--- src/rtl/mixer4_sequencer_if.sv ---
// mixer4_sequencer_if: config write bus and mixed-sample output bus of the mixer.
//   cfg_we/cfg_addr/cfg_gain/cfg_mute : shadow configuration write (master drives)
//   out/out_valid                     : mixed sample and its one-cycle strobe (slave drives)
interface mixer4_sequencer_if #(
    parameter int BITSIZE  = 16,
    parameter int GAINBITS = 8
);
    logic                      cfg_we;
    logic [1:0]                cfg_addr;
    logic [GAINBITS-1:0]       cfg_gain;
    logic                      cfg_mute;
    logic signed [BITSIZE-1:0] out;
    logic                      out_valid;
    modport master (output cfg_we, cfg_addr, cfg_gain, cfg_mute, input out, out_valid);
    modport slave  (input cfg_we, cfg_addr, cfg_gain, cfg_mute, output out, out_valid);
endinterface

--- src/rtl/mixer4_sequencer.sv ---
// mixer4_sequencer: frame-synchronous 4-channel gain/mute mixer sharing one MAC.
//   bclk, reset_n : clock and synchronous active-low reset
//   lrclk         : frame clock; a rising edge starts a frame
//   in1..in4      : signed channel samples, captured at frame start
//   bus           : config writes in, mixed sample and strobe out
//   busy          : frame in progress (through the strobe cycle)
//   overrun       : sticky, a frame edge arrived while busy
module mixer4_sequencer #(
    parameter int BITSIZE  = 16,
    parameter int GAINBITS = 8
) (
    input  logic                      bclk,
    input  logic                      reset_n,
    input  logic                      lrclk,
    input  logic signed [BITSIZE-1:0] in1,
    input  logic signed [BITSIZE-1:0] in2,
    input  logic signed [BITSIZE-1:0] in3,
    input  logic signed [BITSIZE-1:0] in4,
    mixer4_sequencer_if.slave         bus,
    output logic                      busy,
    output logic                      overrun
);
    localparam int AW = BITSIZE + GAINBITS + 3;
    localparam int PW = BITSIZE + GAINBITS + 1;
    localparam logic [GAINBITS-1:0] GDEF = GAINBITS'(1 << (GAINBITS - 2));
    localparam logic signed [AW-1:0] SMAX = {{(GAINBITS + 4){1'b0}}, {(BITSIZE - 1){1'b1}}};
    localparam logic signed [AW-1:0] SMIN = ~SMAX;
    typedef enum logic [1:0] {IDLE, MAC, OUT} state_t;
    state_t state, state_nx;
    logic lr_d, start;
    logic signed [BITSIZE-1:0] smp [4];
    // {mute, gain} per channel
    logic [GAINBITS:0] shadow [4];
    logic [GAINBITS:0] active [4];
    logic signed [AW-1:0] acc, term, shifted;
    logic signed [PW-1:0] prod;
    logic signed [BITSIZE-1:0] sat;
    logic [1:0] idx;
    assign start = lrclk & ~lr_d;
    assign busy  = (state != IDLE) | bus.out_valid;
    always_comb begin
        prod     = PW'(smp[idx]) * PW'($signed({1'b0, active[idx][GAINBITS-1:0]}));
        term     = active[idx][GAINBITS] ? '0 : AW'(prod);
        // arithmetic shift floors the full-precision sum
        shifted  = acc >>> GAINBITS;
        sat      = (shifted > SMAX) ? BITSIZE'(SMAX) :
                   (shifted < SMIN) ? BITSIZE'(SMIN) : shifted[BITSIZE-1:0];
        state_nx = (state == IDLE) ? (start ? MAC : IDLE) :
                   (state == MAC)  ? ((idx == 2'd3) ? OUT : MAC) : IDLE;
    end
    always_ff @(posedge bclk) begin
        if (!reset_n) begin
            state         <= IDLE;
            lr_d          <= 1'b1;
            acc           <= '0;
            idx           <= '0;
            bus.out       <= '0;
            bus.out_valid <= 1'b0;
            overrun       <= 1'b0;
            for (int i = 0; i < 4; i++) begin
                shadow[i] <= {1'b0, GDEF};
                active[i] <= {1'b0, GDEF};
                smp[i]    <= '0;
            end
        end else begin
            state         <= state_nx;
            lr_d          <= lrclk;
            bus.out_valid <= (state == OUT);
            if (bus.cfg_we)
                shadow[bus.cfg_addr] <= {bus.cfg_mute, bus.cfg_gain};
            if (start && state != IDLE)
                overrun <= 1'b1;
            // active takes the pre-write shadow; a same-cycle write applies next frame
            if (start && state == IDLE) begin
                smp    <= '{in1, in2, in3, in4};
                active <= shadow;
                acc    <= '0;
                idx    <= '0;
            end
            if (state == MAC) begin
                acc <= acc + term;
                idx <= idx + 2'd1;
            end
            if (state == OUT)
                bus.out <= sat;
        end
    end
endmodule

--- src/flat_wrapper.sv ---
// flat-port wrapper written by rule: the top's interface ports become plain ports
module mixer4_sequencer_flat 
#(
    parameter int BITSIZE  = 16,
    parameter int GAINBITS = 8
)
  (bclk, reset_n, lrclk, in1, in2, in3, in4, busy, overrun, bus_cfg_we, bus_cfg_addr, bus_cfg_gain, bus_cfg_mute, bus_out, bus_out_valid);
  mixer4_sequencer_if #(.BITSIZE(BITSIZE), .GAINBITS(GAINBITS)) bus_i ();
  input  logic bclk;
  input  logic reset_n;
  input  logic lrclk;
  input  logic signed [BITSIZE-1:0] in1;
  input  logic signed [BITSIZE-1:0] in2;
  input  logic signed [BITSIZE-1:0] in3;
  input  logic signed [BITSIZE-1:0] in4;
  output logic busy;
  output logic overrun;
  input wire logic [$bits(bus_i.cfg_we)-1:0] bus_cfg_we;
  input wire logic [$bits(bus_i.cfg_addr)-1:0] bus_cfg_addr;
  input wire logic [$bits(bus_i.cfg_gain)-1:0] bus_cfg_gain;
  input wire logic [$bits(bus_i.cfg_mute)-1:0] bus_cfg_mute;
  output wire logic [$bits(bus_i.out)-1:0] bus_out;
  output wire logic [$bits(bus_i.out_valid)-1:0] bus_out_valid;
  assign bus_i.cfg_we = bus_cfg_we;
  assign bus_i.cfg_addr = bus_cfg_addr;
  assign bus_i.cfg_gain = bus_cfg_gain;
  assign bus_i.cfg_mute = bus_cfg_mute;
  assign bus_out = bus_i.out;
  assign bus_out_valid = bus_i.out_valid;
  mixer4_sequencer #(.BITSIZE(BITSIZE), .GAINBITS(GAINBITS)) u_core (.bclk(bclk), .reset_n(reset_n), .lrclk(lrclk), .in1(in1), .in2(in2), .in3(in3), .in4(in4), .bus(bus_i), .busy(busy), .overrun(overrun));
endmodule
--- config.mk ---
export PLATFORM = ihp-sg13g2
export DESIGN_NAME = mixer4_sequencer_flat
export DESIGN_NICKNAME = d
export VERILOG_FILES = /design/src/rtl/mixer4_sequencer_if.sv /design/src/rtl/mixer4_sequencer.sv /design/src/flat_wrapper.sv
export SDC_FILE = /design/constraint.sdc
export NUM_CORES = 1
export LEC_CHECK = 0
export ABC_AREA = 1
export BUFFER_PORTS_ARGS = -buffer_cell sg13g2_buf_2
export CAP_MARGIN = 20
export CORE_MARGIN = 22
export CORE_UTILIZATION = 53
export CTS_CLUSTER_SIZE = 8
export DETAILED_ROUTE_END_ITERATION = 16
export PLACE_DENSITY = 0.72
export SYNTH_ARGS = -nofsm -noshare
export SYNTH_HDL_FRONTEND = slang
export SYNTH_SLANG_ARGS = --single-unit
--- constraint.sdc ---
create_clock -name bclk -period 4.2 [get_ports bclk]
set_input_delay 0.84 -clock bclk [delete_from_list [all_inputs] [get_ports bclk]]
set_output_delay 0.84 -clock bclk [all_outputs]
set_load 0.1 [all_outputs]
== Word level (Yosys, flattened, before mapping) ==
Cells that the tools add are included.

* Flip-flop bits (word level): 186
* Output and inout bits: 19
* Word-level logic and storage cells: 61

* Add/subtract/negate cells: 2
* $mul: 1
* $lt $le $gt $ge: 5
* Equality and inequality tests: 3
* Multiplexer cells: 20
* Bitwise gates (word level): 5
* Reduce and logical (&&, ||, !) cells: 6

{| class="wikitable"
|+ Operators by type and width
! kind !! number
|-
| $mux W27 || 3
|-
| $mux W16 || 4
|-
| $bwmux W36 || 1
|-
| $bmux W16 S2 || 1
|-
| $add A27 B27 Y27 || 1
|-
| $mux W9 || 3
|-
| $mul A16 B9 Y25 || 1
|-
| $gt A19 B16 Y1 const B || 1
|-
| $lt A19 B16 Y1 const B || 1
|-
| $bmux W9 S2 || 1
|-
| $demux W9 S2 || 1
|-
| $mux W2 || 5
|-
| $ge A3 B3 Y1 const B || 2
|-
| $not A2 Y3 || 2
|-
| $eq A2 B2 Y1 const B || 2
|-
| $reduce_bool A2 Y1 || 2
|-
| $logic_and A1 B1 Y1 || 3
|-
| $lt A3 B1 Y1 const B || 1
|-
| $add A2 B1 Y2 const B || 1
|-
| $eq A2 B1 Y1 const B || 1
|-
| $logic_not A2 Y1 || 1
|-
| $and A1 B1 Y1 || 1
|-
| $mux W1 || 1
|-
| $not A1 Y1 || 1
|-
| $or A1 B1 Y1 || 1
|}

== Longest topological paths before layout ==
Gate-level depths: netlist of the first run.

* Depth in word-level cells: 8
* Mapped depth: 55
* Depth with buffers taken out: 53

== Worst setup path before layout of the first run ==
OpenSTA, ideal clock, no wires.

* Kind: reg-to-reg
* Start point: reg u_core.idx[0]
* End point: reg u_core.acc[26]
* Setup time: 120 ps
* Data arrival time: 3701 ps
* Data required time: 4080 ps
* Path slack: 378 ps
* Cell stages (with the launch flop): 49
* Period minus slack after synthesis: 3822 ps
* Cell sequence: dfrbpq_1 > buf_16 > buf_16 > buf_16 > buf_16 > o21ai_1 > nand2_2 > nand2_2 > buf_8 > nand2_2 > xor2_1 > xor2_1 > xnor2_1 > xnor2_1 > nand2_2 > nand2b_1 > nand2b_1 > nand2_2 > [13 not listed] > nand3_1 > nand3_1 > xnor2_1 > nor2b_2 > nand2_2 > nand2_2 > nand2_2 > nand2_2 > nand3_1 > nand2_2 > nand2_2 > nand2_2 > nand3_1 > nand2_2 > nand2_2 > nand2_2 > nand3_1 > a21oi_2

* Longest elaborated chain between the ends: 8

{| class="wikitable"
|+ RTL lines
! element !! line !! RTL
|-
| start, declared || mixer4_sequencer.sv:38 || <nowiki>logic [1:0] idx;</nowiki>
|-
| start signal, assigned || mixer4_sequencer.sv:82 || <nowiki>idx <= idx + 2'd1;</nowiki>
|-
| $not A2 Y3 (implied by the code) (*) || mixer4_sequencer.sv:42, mixer4_sequencer.sv:43 ||
|-
| $bmux W16 S2 or $bmux W9 S2 (tied branches) || mixer4_sequencer.sv:42, mixer4_sequencer.sv:43 ||
|-
| $mux W16 (implied by the code) or $mux W9 (tied branches) (2 in a row) || mixer4_sequencer.sv:42, mixer4_sequencer.sv:43 ||
|-
| $mul A16 B9 Y25 || mixer4_sequencer.sv:42 || <nowiki>prod = PW'(smp[idx]) * PW'($signed({1'b0, active[idx][GAINBITS-1:0]}));</nowiki>
|-
| $mux W27 (*) || mixer4_sequencer.sv:43 || <nowiki>term = active[idx][GAINBITS] ? '0 : AW'(prod);</nowiki>
|-
| $add A27 B27 Y27 (*) || mixer4_sequencer.sv:81 || <nowiki>acc <= acc + term;</nowiki>
|-
| $mux W27 (*) || mixer4_sequencer.sv:80 || <nowiki>if (state == MAC) begin</nowiki>
|-
| end signal, assigned || mixer4_sequencer.sv:81 ||
|-
| end, declared || mixer4_sequencer.sv:35 || <nowiki>logic signed [AW-1:0] acc, term, shifted;</nowiki>
|}

Every way passes the cells marked *; elsewhere a longest branch is shown, timed or not. The select of a mux whose other input is x is not followed.
A chain may end at the register's enable or synchronous reset.

== Final worst setup path of the first run ==
* Start point: reg u_core.idx[1]
* End point: reg u_core.acc[23]

The elaborated chain is that of the path after synthesis.

==> results.json, run 1 <==
{
  "ys_types": 36,
  "ys_seq_area_frac": 0.331,
  "clk_pin_slew_ps": 30,
  "clk_latency_ps": 380,
  "crit_top_cell": "nand2_2",
  "holdWs_ps": 286,
  "drv_fanout": 1,
  "ir_drop_v": 0.00528,
  "static-leakage-power_uw": 1.34,
  "ctsHoldBuffers": 0,
  "first_iter_violations": 672,
  "hold_viol_final": 0,
  "hpwl_um": 43500,
  "endpoint_kind": "flip-flop",
  "grt.total_usage": 0.0948,
  "nets": 2785,
  "share_comb_of_total_power": 0.203,
  "tapCellCount": 0,
  "timing.final.crit_share": 1.02,
  "drc": 0,
  "antenna_cells": 0,
  "cp.required_ps": 4460,
  "intPower_uw": 4070,
  "drv_cap": 0,
  "clockBufferDepth": 3,
  "cts_root_buf": "buf_8",
  "port_buffers": 97,
  "synth_area_leaders": "dfrbpq_1 33%, a21oi_1 8.4%, o21ai_1 7.0%",
  "mostFrequentLayoutCells": "293 x buf_1, 247 x a21oi_1, 241 x inv_1",
  "fin_crit_ps": 4300,
  "worstSetupPathType": "reg2reg",
  "gp_congestion": 0.526,
  "grt_max_degree": 17,
  "syn_avg_cell_area_um2": 12.8,
  "violations": "max-fanout violations, negative setup slack",
  "layout.area.seq_um2": 9120,
  "seq_power_share": 0.473,
  "p_per_area_nw_per_um2": 162,
  "fin_skew_ps": 17.7,
  "die_w_um": 272,
  "hp-class": "reg2reg",
  "finalSetupViolCount": 6,
  "muxShareOfSynthArea": 0,
  "p_clk_frac": 0.324,
  "fillerInstances": 2806,
  "final_common_cell": "buf_1",
  "yosys.area.top_type_share": 0.331,
  "grt_pass1_vias": 14253,
  "synthToLayoutAreaGrowth_pct": 19.5,
  "clock.fmax_mhz": 233,
  "rsz0062_at_grt": "true",
  "cts-htree-levels": 5,
  "synth.largest_area_cell": "dfrbpq_1",
  "synth-simple-area-share": 0.265,
  "cts_tree": "built",
  "p_sw_uw": 1250,
  "wirelength_um": 55100,
  "ys.flop_type": "dfrbpq_1",
  "cp_slowest_stage_delay_ps": 250,
  "drive_gt1_frac": 0.166,
  "route.vias.total": 14932,
  "ys_seq_elements": 186,
  "cpMaxStageDelayCell": "dfrbpq_2",
  "multi_input_comb_area_um2": 15400,
  "wire_per_inst_um": 20.3,
  "die_y_um": 272,
  "outcome": "finished, violations left",
  "yosysWarnings": 1,
  "cts.sinks": 186,
  "syn_area_um2": 27500,
  "dr.pass1.iters": 7,
  "relSlewSlack": 0.850,
  "crit_path_start_kind": "flip-flop",
  "worst_ep_arrival_time_ps": 4560,
  "grt_overflow_total": 0,
  "post-place-ws_ps": -142,
  "synth_cells": 2146,
  "antenna_left": 0,
  "drv_slew": 0,
  "start_util": 0.533,
  "core_region_area_um2": 51600,
  "cts_buffers": 49,
  "swShare": 0.235,
  "synth_compound_area_frac": 0.181,
  "grt_pass1_wl_um": 85600,
  "synth_comb_area_leader": "simple AND/OR/NAND/NOR gates",
  "synth_xor_area_frac": 0.102,
  "antenna_found_initial": 0,
  "worstMarginPinSlew_ps": 375,
  "placementRows": 60,
  "dieArea_um2": 73800,
  "fin_ws_ps": -99.0,
  "ios": 98,
  "via_per_inst": 5.51,
  "cp_max_fo": 8
}
-- layout make-up --
cell class / instances / share of cell area
multi-input combinational: 1577 / 0.468
sequential: 186 / 0.277
timing repair buffer: 450 / 0.121
inverter: 256 / 0.0459
clock buffer: 49 / 0.0458
tie: 186 / 0.0411
clock inverter: 6 / 0.000994
-- final timing paths --
kind	startpoint	end	slack [ps]	depth (start not counted)
worst min-delay path	u_core.active[22]$_SDFFE_PN0P_	u_core.active[22]$_SDFFE_PN0P_	290	2
worst max-delay path	u_core.idx[1]$_SDFFE_PN0P_	u_core.acc[23]$_SDFFE_PN0P_	-100	46
worst max register to register	u_core.idx[1]$_SDFFE_PN0P_	u_core.acc[23]$_SDFFE_PN0P_	-100	46
worst min register to register	u_core.active[22]$_SDFFE_PN0P_	u_core.active[22]$_SDFFE_PN0P_	290	2
-- registers in the layout, summed over array words and instances, names as in the netlist --
| name | cells |
|---|---|
| u_core.smp | 64 |
| u_core.active | 36 |
| u_core.shadow | 36 |
| u_core.acc | 27 |
| u_core.bus.out | 16 |
| u_core.idx | 2 |
| u_core.state | 2 |
| u_core.bus.out_valid | 1 |
| u_core.lr_d | 1 |
| u_core.overrun | 1 |
-- synth_stat cells, types with 11 or more instances --
master    instances
nand2_1         266
a21oi_1         255
inv_1           237
o21ai_1         213
dfrbpq_1        186
nor2_1          182
nand3_1         115
xor2_1          113
nand2_2          94
xnor2_1          81
buf_1            68
nand2b_1         54
and2_1           33
nor2_2           33
nor2b_1          31
a21o_1           26
buf_8            24
a22oi_1          21
nor3_1           18
buf_2            13
buf_4            11
-- per-stage QoR --
stage / utilization / TNS (ps) / cells / power [uW] / instance area (um^2)
floorplan: - / 0 / 2331 / 3300 / 28800
global placement: 0.578 / 0 / 2542 / 3480 / 29800
detailed placement: 0.578 / -417 / 2542 / 3500 / 29800
CTS: 0.610 / 0 / 2607 / 5240 / 31500
global route: 0.637 / -2230 / 2710 / 5540 / 32900
finish: 0.637 / -334 / 2710 / 5320 / 32900
-- power by group through the flow --
stage	Combinational [uW]	Clock, uW	Sequential [uW]
floorplan	774	0	2520
finish	1080	1720	2520
detailed placement	966	0	2540
global placement	940	0	2540
CTS	981	1740	2520
global route	1200	1820	2520
-- cell families (layout without fill, tap and decap cells) --
kind of cell    Yosys count  after routing
simple gates            856            856
compound gates          527            527
xor+xnor                194            194
other cells               1            186
flops                   186            186
buf+inv                 382            761
-- layer usage --
layer	track usage	wire length (um)	up-vias	part of all wire
Metal1	-	-	7946	-
Metal2	0.249	30600	6545	0.56
Metal3	0.141	22000	434	0.40
Metal4	0.00124	2490	7	0.045
Metal5	0	60	-	0.0011
-- critical path: cells and delay by family, from the launching register on --
family	cells	cell delay, ps
simple gates	30	2240
flops	1	250
xor+xnor	7	1050
compound gates	2	130
buf+inv	7	540
-- what timing repair did --
action                                  4_1_cts  5_1_grt
setup buffers                                10      108
resized for setup                            11      108
endpoints found under the setup margin        4        7
pin swaps                                     9      133
endpoints found under the hold margin         0        0
Power figures use the tool's default switching activity.
==> run 2: changes to the inputs <==
--- a/config.mk
+++ b/config.mk
@@ -12,7 +12,10 @@
 export CORE_UTILIZATION = 53
 export CTS_CLUSTER_SIZE = 8
 export DETAILED_ROUTE_END_ITERATION = 16
+export GPL_ROUTABILITY_DRIVEN = 0
 export PLACE_DENSITY = 0.72
+export RECOVER_POWER = 50
+export SETUP_SLACK_MARGIN = 0.3
 export SYNTH_ARGS = -nofsm -noshare
 export SYNTH_HDL_FRONTEND = slang
 export SYNTH_SLANG_ARGS = --single-unit
==> run 2 against run 1 <==
Net effect:
- the run still ends with max-fanout violations, negative setup slack unresolved
- power is 2.9% higher
- die area stayed put
- sequential share of layout area is 1.1 points lower
- fmax is 7.4% lower
- count of clock-buffer cells in the layout stayed put
- combinational power is 14% higher
- register-to-register slack worse by 340 ps
- via count is 6.6% higher
- worst setup slack worse by 340 ps
- largest power group unchanged
==> results.json, run 2 (synthesis results as in run 1) <==
{
  "globalRoutemetal2Util": 0.273,
  "hp-class": "reg2reg",
  "crit_start": "u_core.idx[1]$_SDFFE_PN0P_",
  "ios": 98,
  "grt_pass1_wl_um": 92400,
  "r2r_start": "u_core.idx[1]$_SDFFE_PN0P_",
  "cp_max_fo": 8,
  "timing.final.crit_share": 1.10,
  "mostFrequentLayoutCells": "458 x buf_1, 243 x inv_1, 242 x a21oi_1",
  "synthToLayoutAreaGrowth_pct": 24.4,
  "violations": "max-fanout violations, negative setup slack",
  "final_util": 0.663,
  "antenna_left": 0,
  "ir_drop_v": 0.00567,
  "cp.depth": 51,
  "crit_family": "buffers and inverters",
  "start_util": 0.533,
  "nets": 2956,
  "top_usage_layer": "Metal2",
  "placementRows": 60,
  "antenna_cells": 0,
  "stdcell_area_um2": 34200,
  "dieArea_um2": 73800,
  "hpwl_um": 43500,
  "worstSetupPathType": "reg2reg",
  "cts_root_buf": "buf_8",
  "wirelength_um": 60400,
  "crit_path_start_kind": "flip-flop",
  "dr.pass1.iters": 5,
  "cts.sinks": 186,
  "clock.fmax_mhz": 215,
  "endpoint_kind": "flip-flop",
  "grt.total_usage": 0.103,
  "postPlaceCellArea_um2": 29800,
  "fin_skew_ps": 16.6,
  "grt_pass1_vias": 15182,
  "die_y_um": 272,
  "grt_use_metal4": 0.00650,
  "finalSetupViolCount": 13,
  "cp_slowest_stage_delay_ps": 230,
  "clk_latency_ps": 380,
  "port_buffers": 97,
  "hold_viol_final": 0,
  "finalPower_uw": 5470,
  "timing.setup.tns_ps": -3060,
  "cts_buffers": 49,
  "wire_per_inst_um": 21.0,
  "fin_ws_ps": -441,
  "antenna_found_initial": 0,
  "cts_tree": "built",
  "first_iter_violations": 974,
  "cts-htree-levels": 5,
  "grt_max_degree": 17,
  "core_region_area_um2": 51600,
  "worstPathBufferInverterCount": 29,
  "drv_fanout": 1,
  "crit_end": "u_core.acc[7]$_SDFFE_PN0P_",
  "rr_endpoint": "u_core.acc[7]$_SDFFE_PN0P_",
  "outcome": "finished, violations left",
  "relSlewSlack": 0.783,
  "r2r_slack_ps": -440,
  "clockBufferDepth": 3,
  "route.vias.total": 15915,
  "largest_register_ffs": 64,
  "grt_overflow_total": 0,
  "via_per_inst": 5.52,
  "crit_top_cell": "buf_1",
  "fillerInstances": 2686,
  "reg_top3": "u_core.smp: 64 flops, u_core.active: 36 flops, u_core.shadow: 36 flops",
  "fin_crit_ps": 4640,
  "final_common_cell": "buf_1",
  "worstMarginPinSlew_ps": 545,
  "cp.required_ps": 4440,
  "worst_ep_arrival_time_ps": 4880,
  "r2r_cells": 51,
  "cpMaxStageDelayCell": "dfrbpq_2",
  "p_per_area_nw_per_um2": 160,
  "drc": 0,
  "tapCellCount": 0,
  "static-leakage-power_uw": 1.28,
  "clk_pin_slew_ps": 30,
  "regMostFlops": "u_core.smp",
  "rsz0062_at_grt": "true",
  "drv_slew": 0,
  "drive_gt1_frac": 0.163,
  "die_w_um": 272,
  "metal3_usage": 0.146,
  "drv_cap": 0
}
==> run 2: how the worst min path moves through the flow <==
| stage | from | end | slack [ps] | cells past startpoint |
|---|---|---|---|---|
| 3_3_place_gp | u_core.active[23]$_SDFFE_PN0P_ | u_core.active[23]$_SDFFE_PN0P_ | 280 | 2 |
| 6_report | u_core.active[22]$_SDFFE_PN0P_ | u_core.active[22]$_SDFFE_PN0P_ | 290 | 2 |
| 2_1_floorplan | u_core.smp[6]$_SDFFE_PN0P_ | u_core.smp[6]$_SDFFE_PN0P_ | 270 | 2 |
| 3_5_place_dp | u_core.smp[6]$_SDFFE_PN0P_ | u_core.smp[6]$_SDFFE_PN0P_ | 280 | 2 |
| 4_1_cts | u_core.active[2]$_SDFFE_PN0P_ | u_core.active[2]$_SDFFE_PN0P_ | 290 | 2 |
| 5_1_grt | u_core.active[2]$_SDFFE_PN0P_ | u_core.active[2]$_SDFFE_PN0P_ | 290 | 2 |
==> run 2: timing repair <==
item	4_1_cts	5_1_grt
pin swaps	119	78
resized for setup	92	73
hold buffers	0	0
hold endpoints to repair	0	0
endpoints found under the setup margin	8	17
setup buffers	202	82
==> run 2: layout make-up <==
| class | instances | area, um^2 | share of cell area |
|---|---|---|---|
| repair buffers | 621 | 5240 | 0.153 |
| tie cells | 186 | 1350 | 0.0395 |
| clock buffers | 49 | 1500 | 0.0440 |
| flip-flops and latches | 186 | 9120 | 0.267 |
| multi-input cells | 1577 | 15400 | 0.452 |
| clock inverters | 6 | 32.7 | 0.000955 |
| inverters | 256 | 1500 | 0.0439 |
==> run 2: report_power, final <==
group	internal, uW	switching, uW
registers	2490	30.5
logic	519	711
clock network	1140	590
==> run 2: per-stage QoR <==
step	hold slack [ps]	instances	setup WS, ps
2_1_floorplan	266	2331	378
3_3_place_gp	276	2542	0.0462
4_1_cts	288	2799	142
6_report	286	2881	-441
5_1_grt	292	2881	-767
3_5_place_dp	280	2542	-142
==> run 2: tightest hold or removal path: stages, from the launching register on <==
cell and delay (ps):
dfrbpq_1 180, inv_1 30, a21oi_1 50
==> run 2: per-layer routing <==
layer   up-vias  wire (um)
Metal2     6980      32900
Metal1     8283          -
Metal4        2       4460
Metal3      650      23000
Metal5        -          2
==> run 3: changes to the inputs <==
--- a/config.mk
+++ b/config.mk
@@ -13,7 +13,7 @@
 export CTS_CLUSTER_SIZE = 8
 export DETAILED_ROUTE_END_ITERATION = 16
 export GPL_ROUTABILITY_DRIVEN = 0
-export PLACE_DENSITY = 0.72
+export PLACE_DENSITY_LB_ADDON = 0.3
 export RECOVER_POWER = 50
 export SETUP_SLACK_MARGIN = 0.3
 export SYNTH_ARGS = -nofsm -noshare
==> run 3 against run 2 <==
Net effect:
- the flow still finishes with violations (max-fanout violations, negative setup slack)
- worst hold slack got worse by 2.3 ps
- sequential share of layout area grew 0.26 points
- clock skew is 5.9 ps lower
- worst setup slack gained 180 ps
- clock power barely moved
- global-route usage shrank 0.23 points
- utilization shrank 0.63 points
- sequential power about the same
- fmax up 4.1%
- via count shrank 1.7%
- routed wire length shrank 3.2%
- sequential cell count did not move
- critical endpoint is now u_core.acc[8]$_SDFFE_PN0P_
==> results.json, run 3 (synthesis results as in run 1) <==
{
  "route.vias.total": 15647,
  "endpoint_kind": "flip-flop",
  "finalSetupViolCount": 9,
  "wl_metal2_um": 32300,
  "fillerInstances": 2680,
  "antenna_left": 0,
  "timing.final.crit_share": 1.06,
  "wire_per_inst_um": 20.8,
  "cp_slowest_stage_delay_ps": 220,
  "grt.total_usage": 0.100,
  "start_util": 0.533,
  "drv_slew": 0,
  "hold_viol_final": 0,
  "crit_top_cell": "buf_1",
  "cp_max_fo": 8,
  "drv_cap": 0,
  "largest_register_ffs": 64,
  "static-leakage-power_uw": 1.31,
  "metal3_wirelength_um": 22300,
  "crit_path_start_kind": "flip-flop",
  "regMostFlops": "u_core.smp",
  "via_per_inst": 5.56,
  "holdWs_ps": 284,
  "post-place-ws_ps": -168,
  "grt_overflow_total": 0,
  "mostFrequentLayoutCells": "378 x buf_1, 239 x a21oi_1, 237 x inv_1",
  "ios": 98,
  "fin_crit_ps": 4460,
  "r2r_slack_ps": -260,
  "instances_no_fill": 2814,
  "worstSetupPathType": "reg2reg",
  "grt_pass1_vias": 14800,
  "die_y_um": 272,
  "wl_metal4_um": 3800,
  "worstMarginPinSlew_ps": 433,
  "clock.fmax_mhz": 224,
  "dr.pass1.iters": 4,
  "outcome": "finished, violations left",
  "dieArea_um2": 73800,
  "clk_latency_ps": 380,
  "timing.setup.tns_ps": -1120,
  "fin_skew_ps": 10.7,
  "drv_fanout": 1,
  "die_w_um": 272,
  "cts_root_buf": "buf_8",
  "synthToLayoutAreaGrowth_pct": 23.2,
  "reg_top3": "u_core.smp: 64 flops, u_core.active: 36 flops, u_core.shadow: 36 flops",
  "place_inst": 2512,
  "relSlewSlack": 0.827,
  "cts_buffers": 49,
  "nets": 2889,
  "hpwl_um": 43400,
  "placementRows": 60,
  "wirelength_um": 58500,
  "port_buffers": 97,
  "antenna_cells": 0,
  "grt_max_degree": 17,
  "worst_ep_arrival_time_ps": 4700,
  "antenna_found_initial": 0,
  "drc": 0,
  "drive_gt1_frac": 0.183,
  "core_region_area_um2": 51600,
  "worstPathBufferInverterCount": 31,
  "cpMaxStageDelayCell": "dfrbpq_2",
  "final_common_cell": "buf_1",
  "clockBufferDepth": 3,
  "tapCellCount": 0,
  "grt_pass1_wl_um": 90200,
  "first_iter_violations": 826,
  "violations": "max-fanout violations, negative setup slack",
  "cts.sinks": 186,
  "hp-class": "reg2reg",
  "p_per_area_nw_per_um2": 160,
  "rsz0062_at_grt": "true",
  "cp.required_ps": 4440,
  "ir_drop_v": 0.00604,
  "cts_tree": "built",
  "clk_pin_slew_ps": 30,
  "cts-htree-levels": 5,
  "crit_family": "buffers and inverters",
  "fin_ws_ps": -260
}
[run 3: cell types whose count changed in the layout (fill, tap and decap cells not counted), sizes merged]
cell  previous run  this run
buf            670       603
[run 3: metal layers]
metal	GRT usage	share of wire	vias up
Metal4	0.00402	0.065	0
Metal5	0	0	-
Metal1	-	-	8153
Metal2	0.269	0.55	6892
Metal3	0.142	0.38	602
[run 3: what timing repair did]
item	in CTS	in global routing
pin swaps	75	109
endpoints found under the setup margin	9	14
hold buffers	0	0
gates resized for setup	80	111
setup buffers	178	69
[run 3: path summary, 6_finish.rpt]
kind                                        start                         endpoint  cells after the start
hold / removal    u_core.bus.out[15]$_SDFFE_PN0P_  u_core.bus.out[15]$_SDFFE_PN0P_                      2
hold reg to reg   u_core.bus.out[15]$_SDFFE_PN0P_  u_core.bus.out[15]$_SDFFE_PN0P_                      2
setup reg to reg       u_core.idx[0]$_SDFFE_PN0P_       u_core.acc[8]$_SDFFE_PN0P_                     53
setup / recovery       u_core.idx[0]$_SDFFE_PN0P_       u_core.acc[8]$_SDFFE_PN0P_                     53
[run 3: layout make-up]
type,instances,area (um^2),share of cell area
clock buffer,49,1500,0.0444
clock inverter,6,32.7,0.000964
inverter,256,1510,0.0445
multi-input combinational,1577,15500,0.459
sequential,186,9120,0.269
tie,186,1350,0.0399
timing repair buffer,554,4820,0.142
[run 3: power breakdown]
group / total (uW) / switching, uW / internal (uW)
registers: 2520 / 30.5 / 2490
clock network: 1720 / 586 / 1140
logic: 1190 / 694 / 500
total: 5430 / 1310 / 4120
[run 3: tightest hold or removal path, stage by stage, from the launching register on]
cell	delay, ps
dfrbpq_1	170
inv_1	30
a21oi_1	50
[run 3: per-stage QoR]
step | instance area [um^2] | power (uW) | utilization
after CTS | 32900 | 5350 | 0.638
after detailed placement | 29600 | 3490 | 0.574
after global routing | 33900 | 5650 | 0.656
after floorplan | 28800 | 3300 | -
after global placement | 29600 | 3460 | 0.574
final | 33900 | 5430 | 0.656
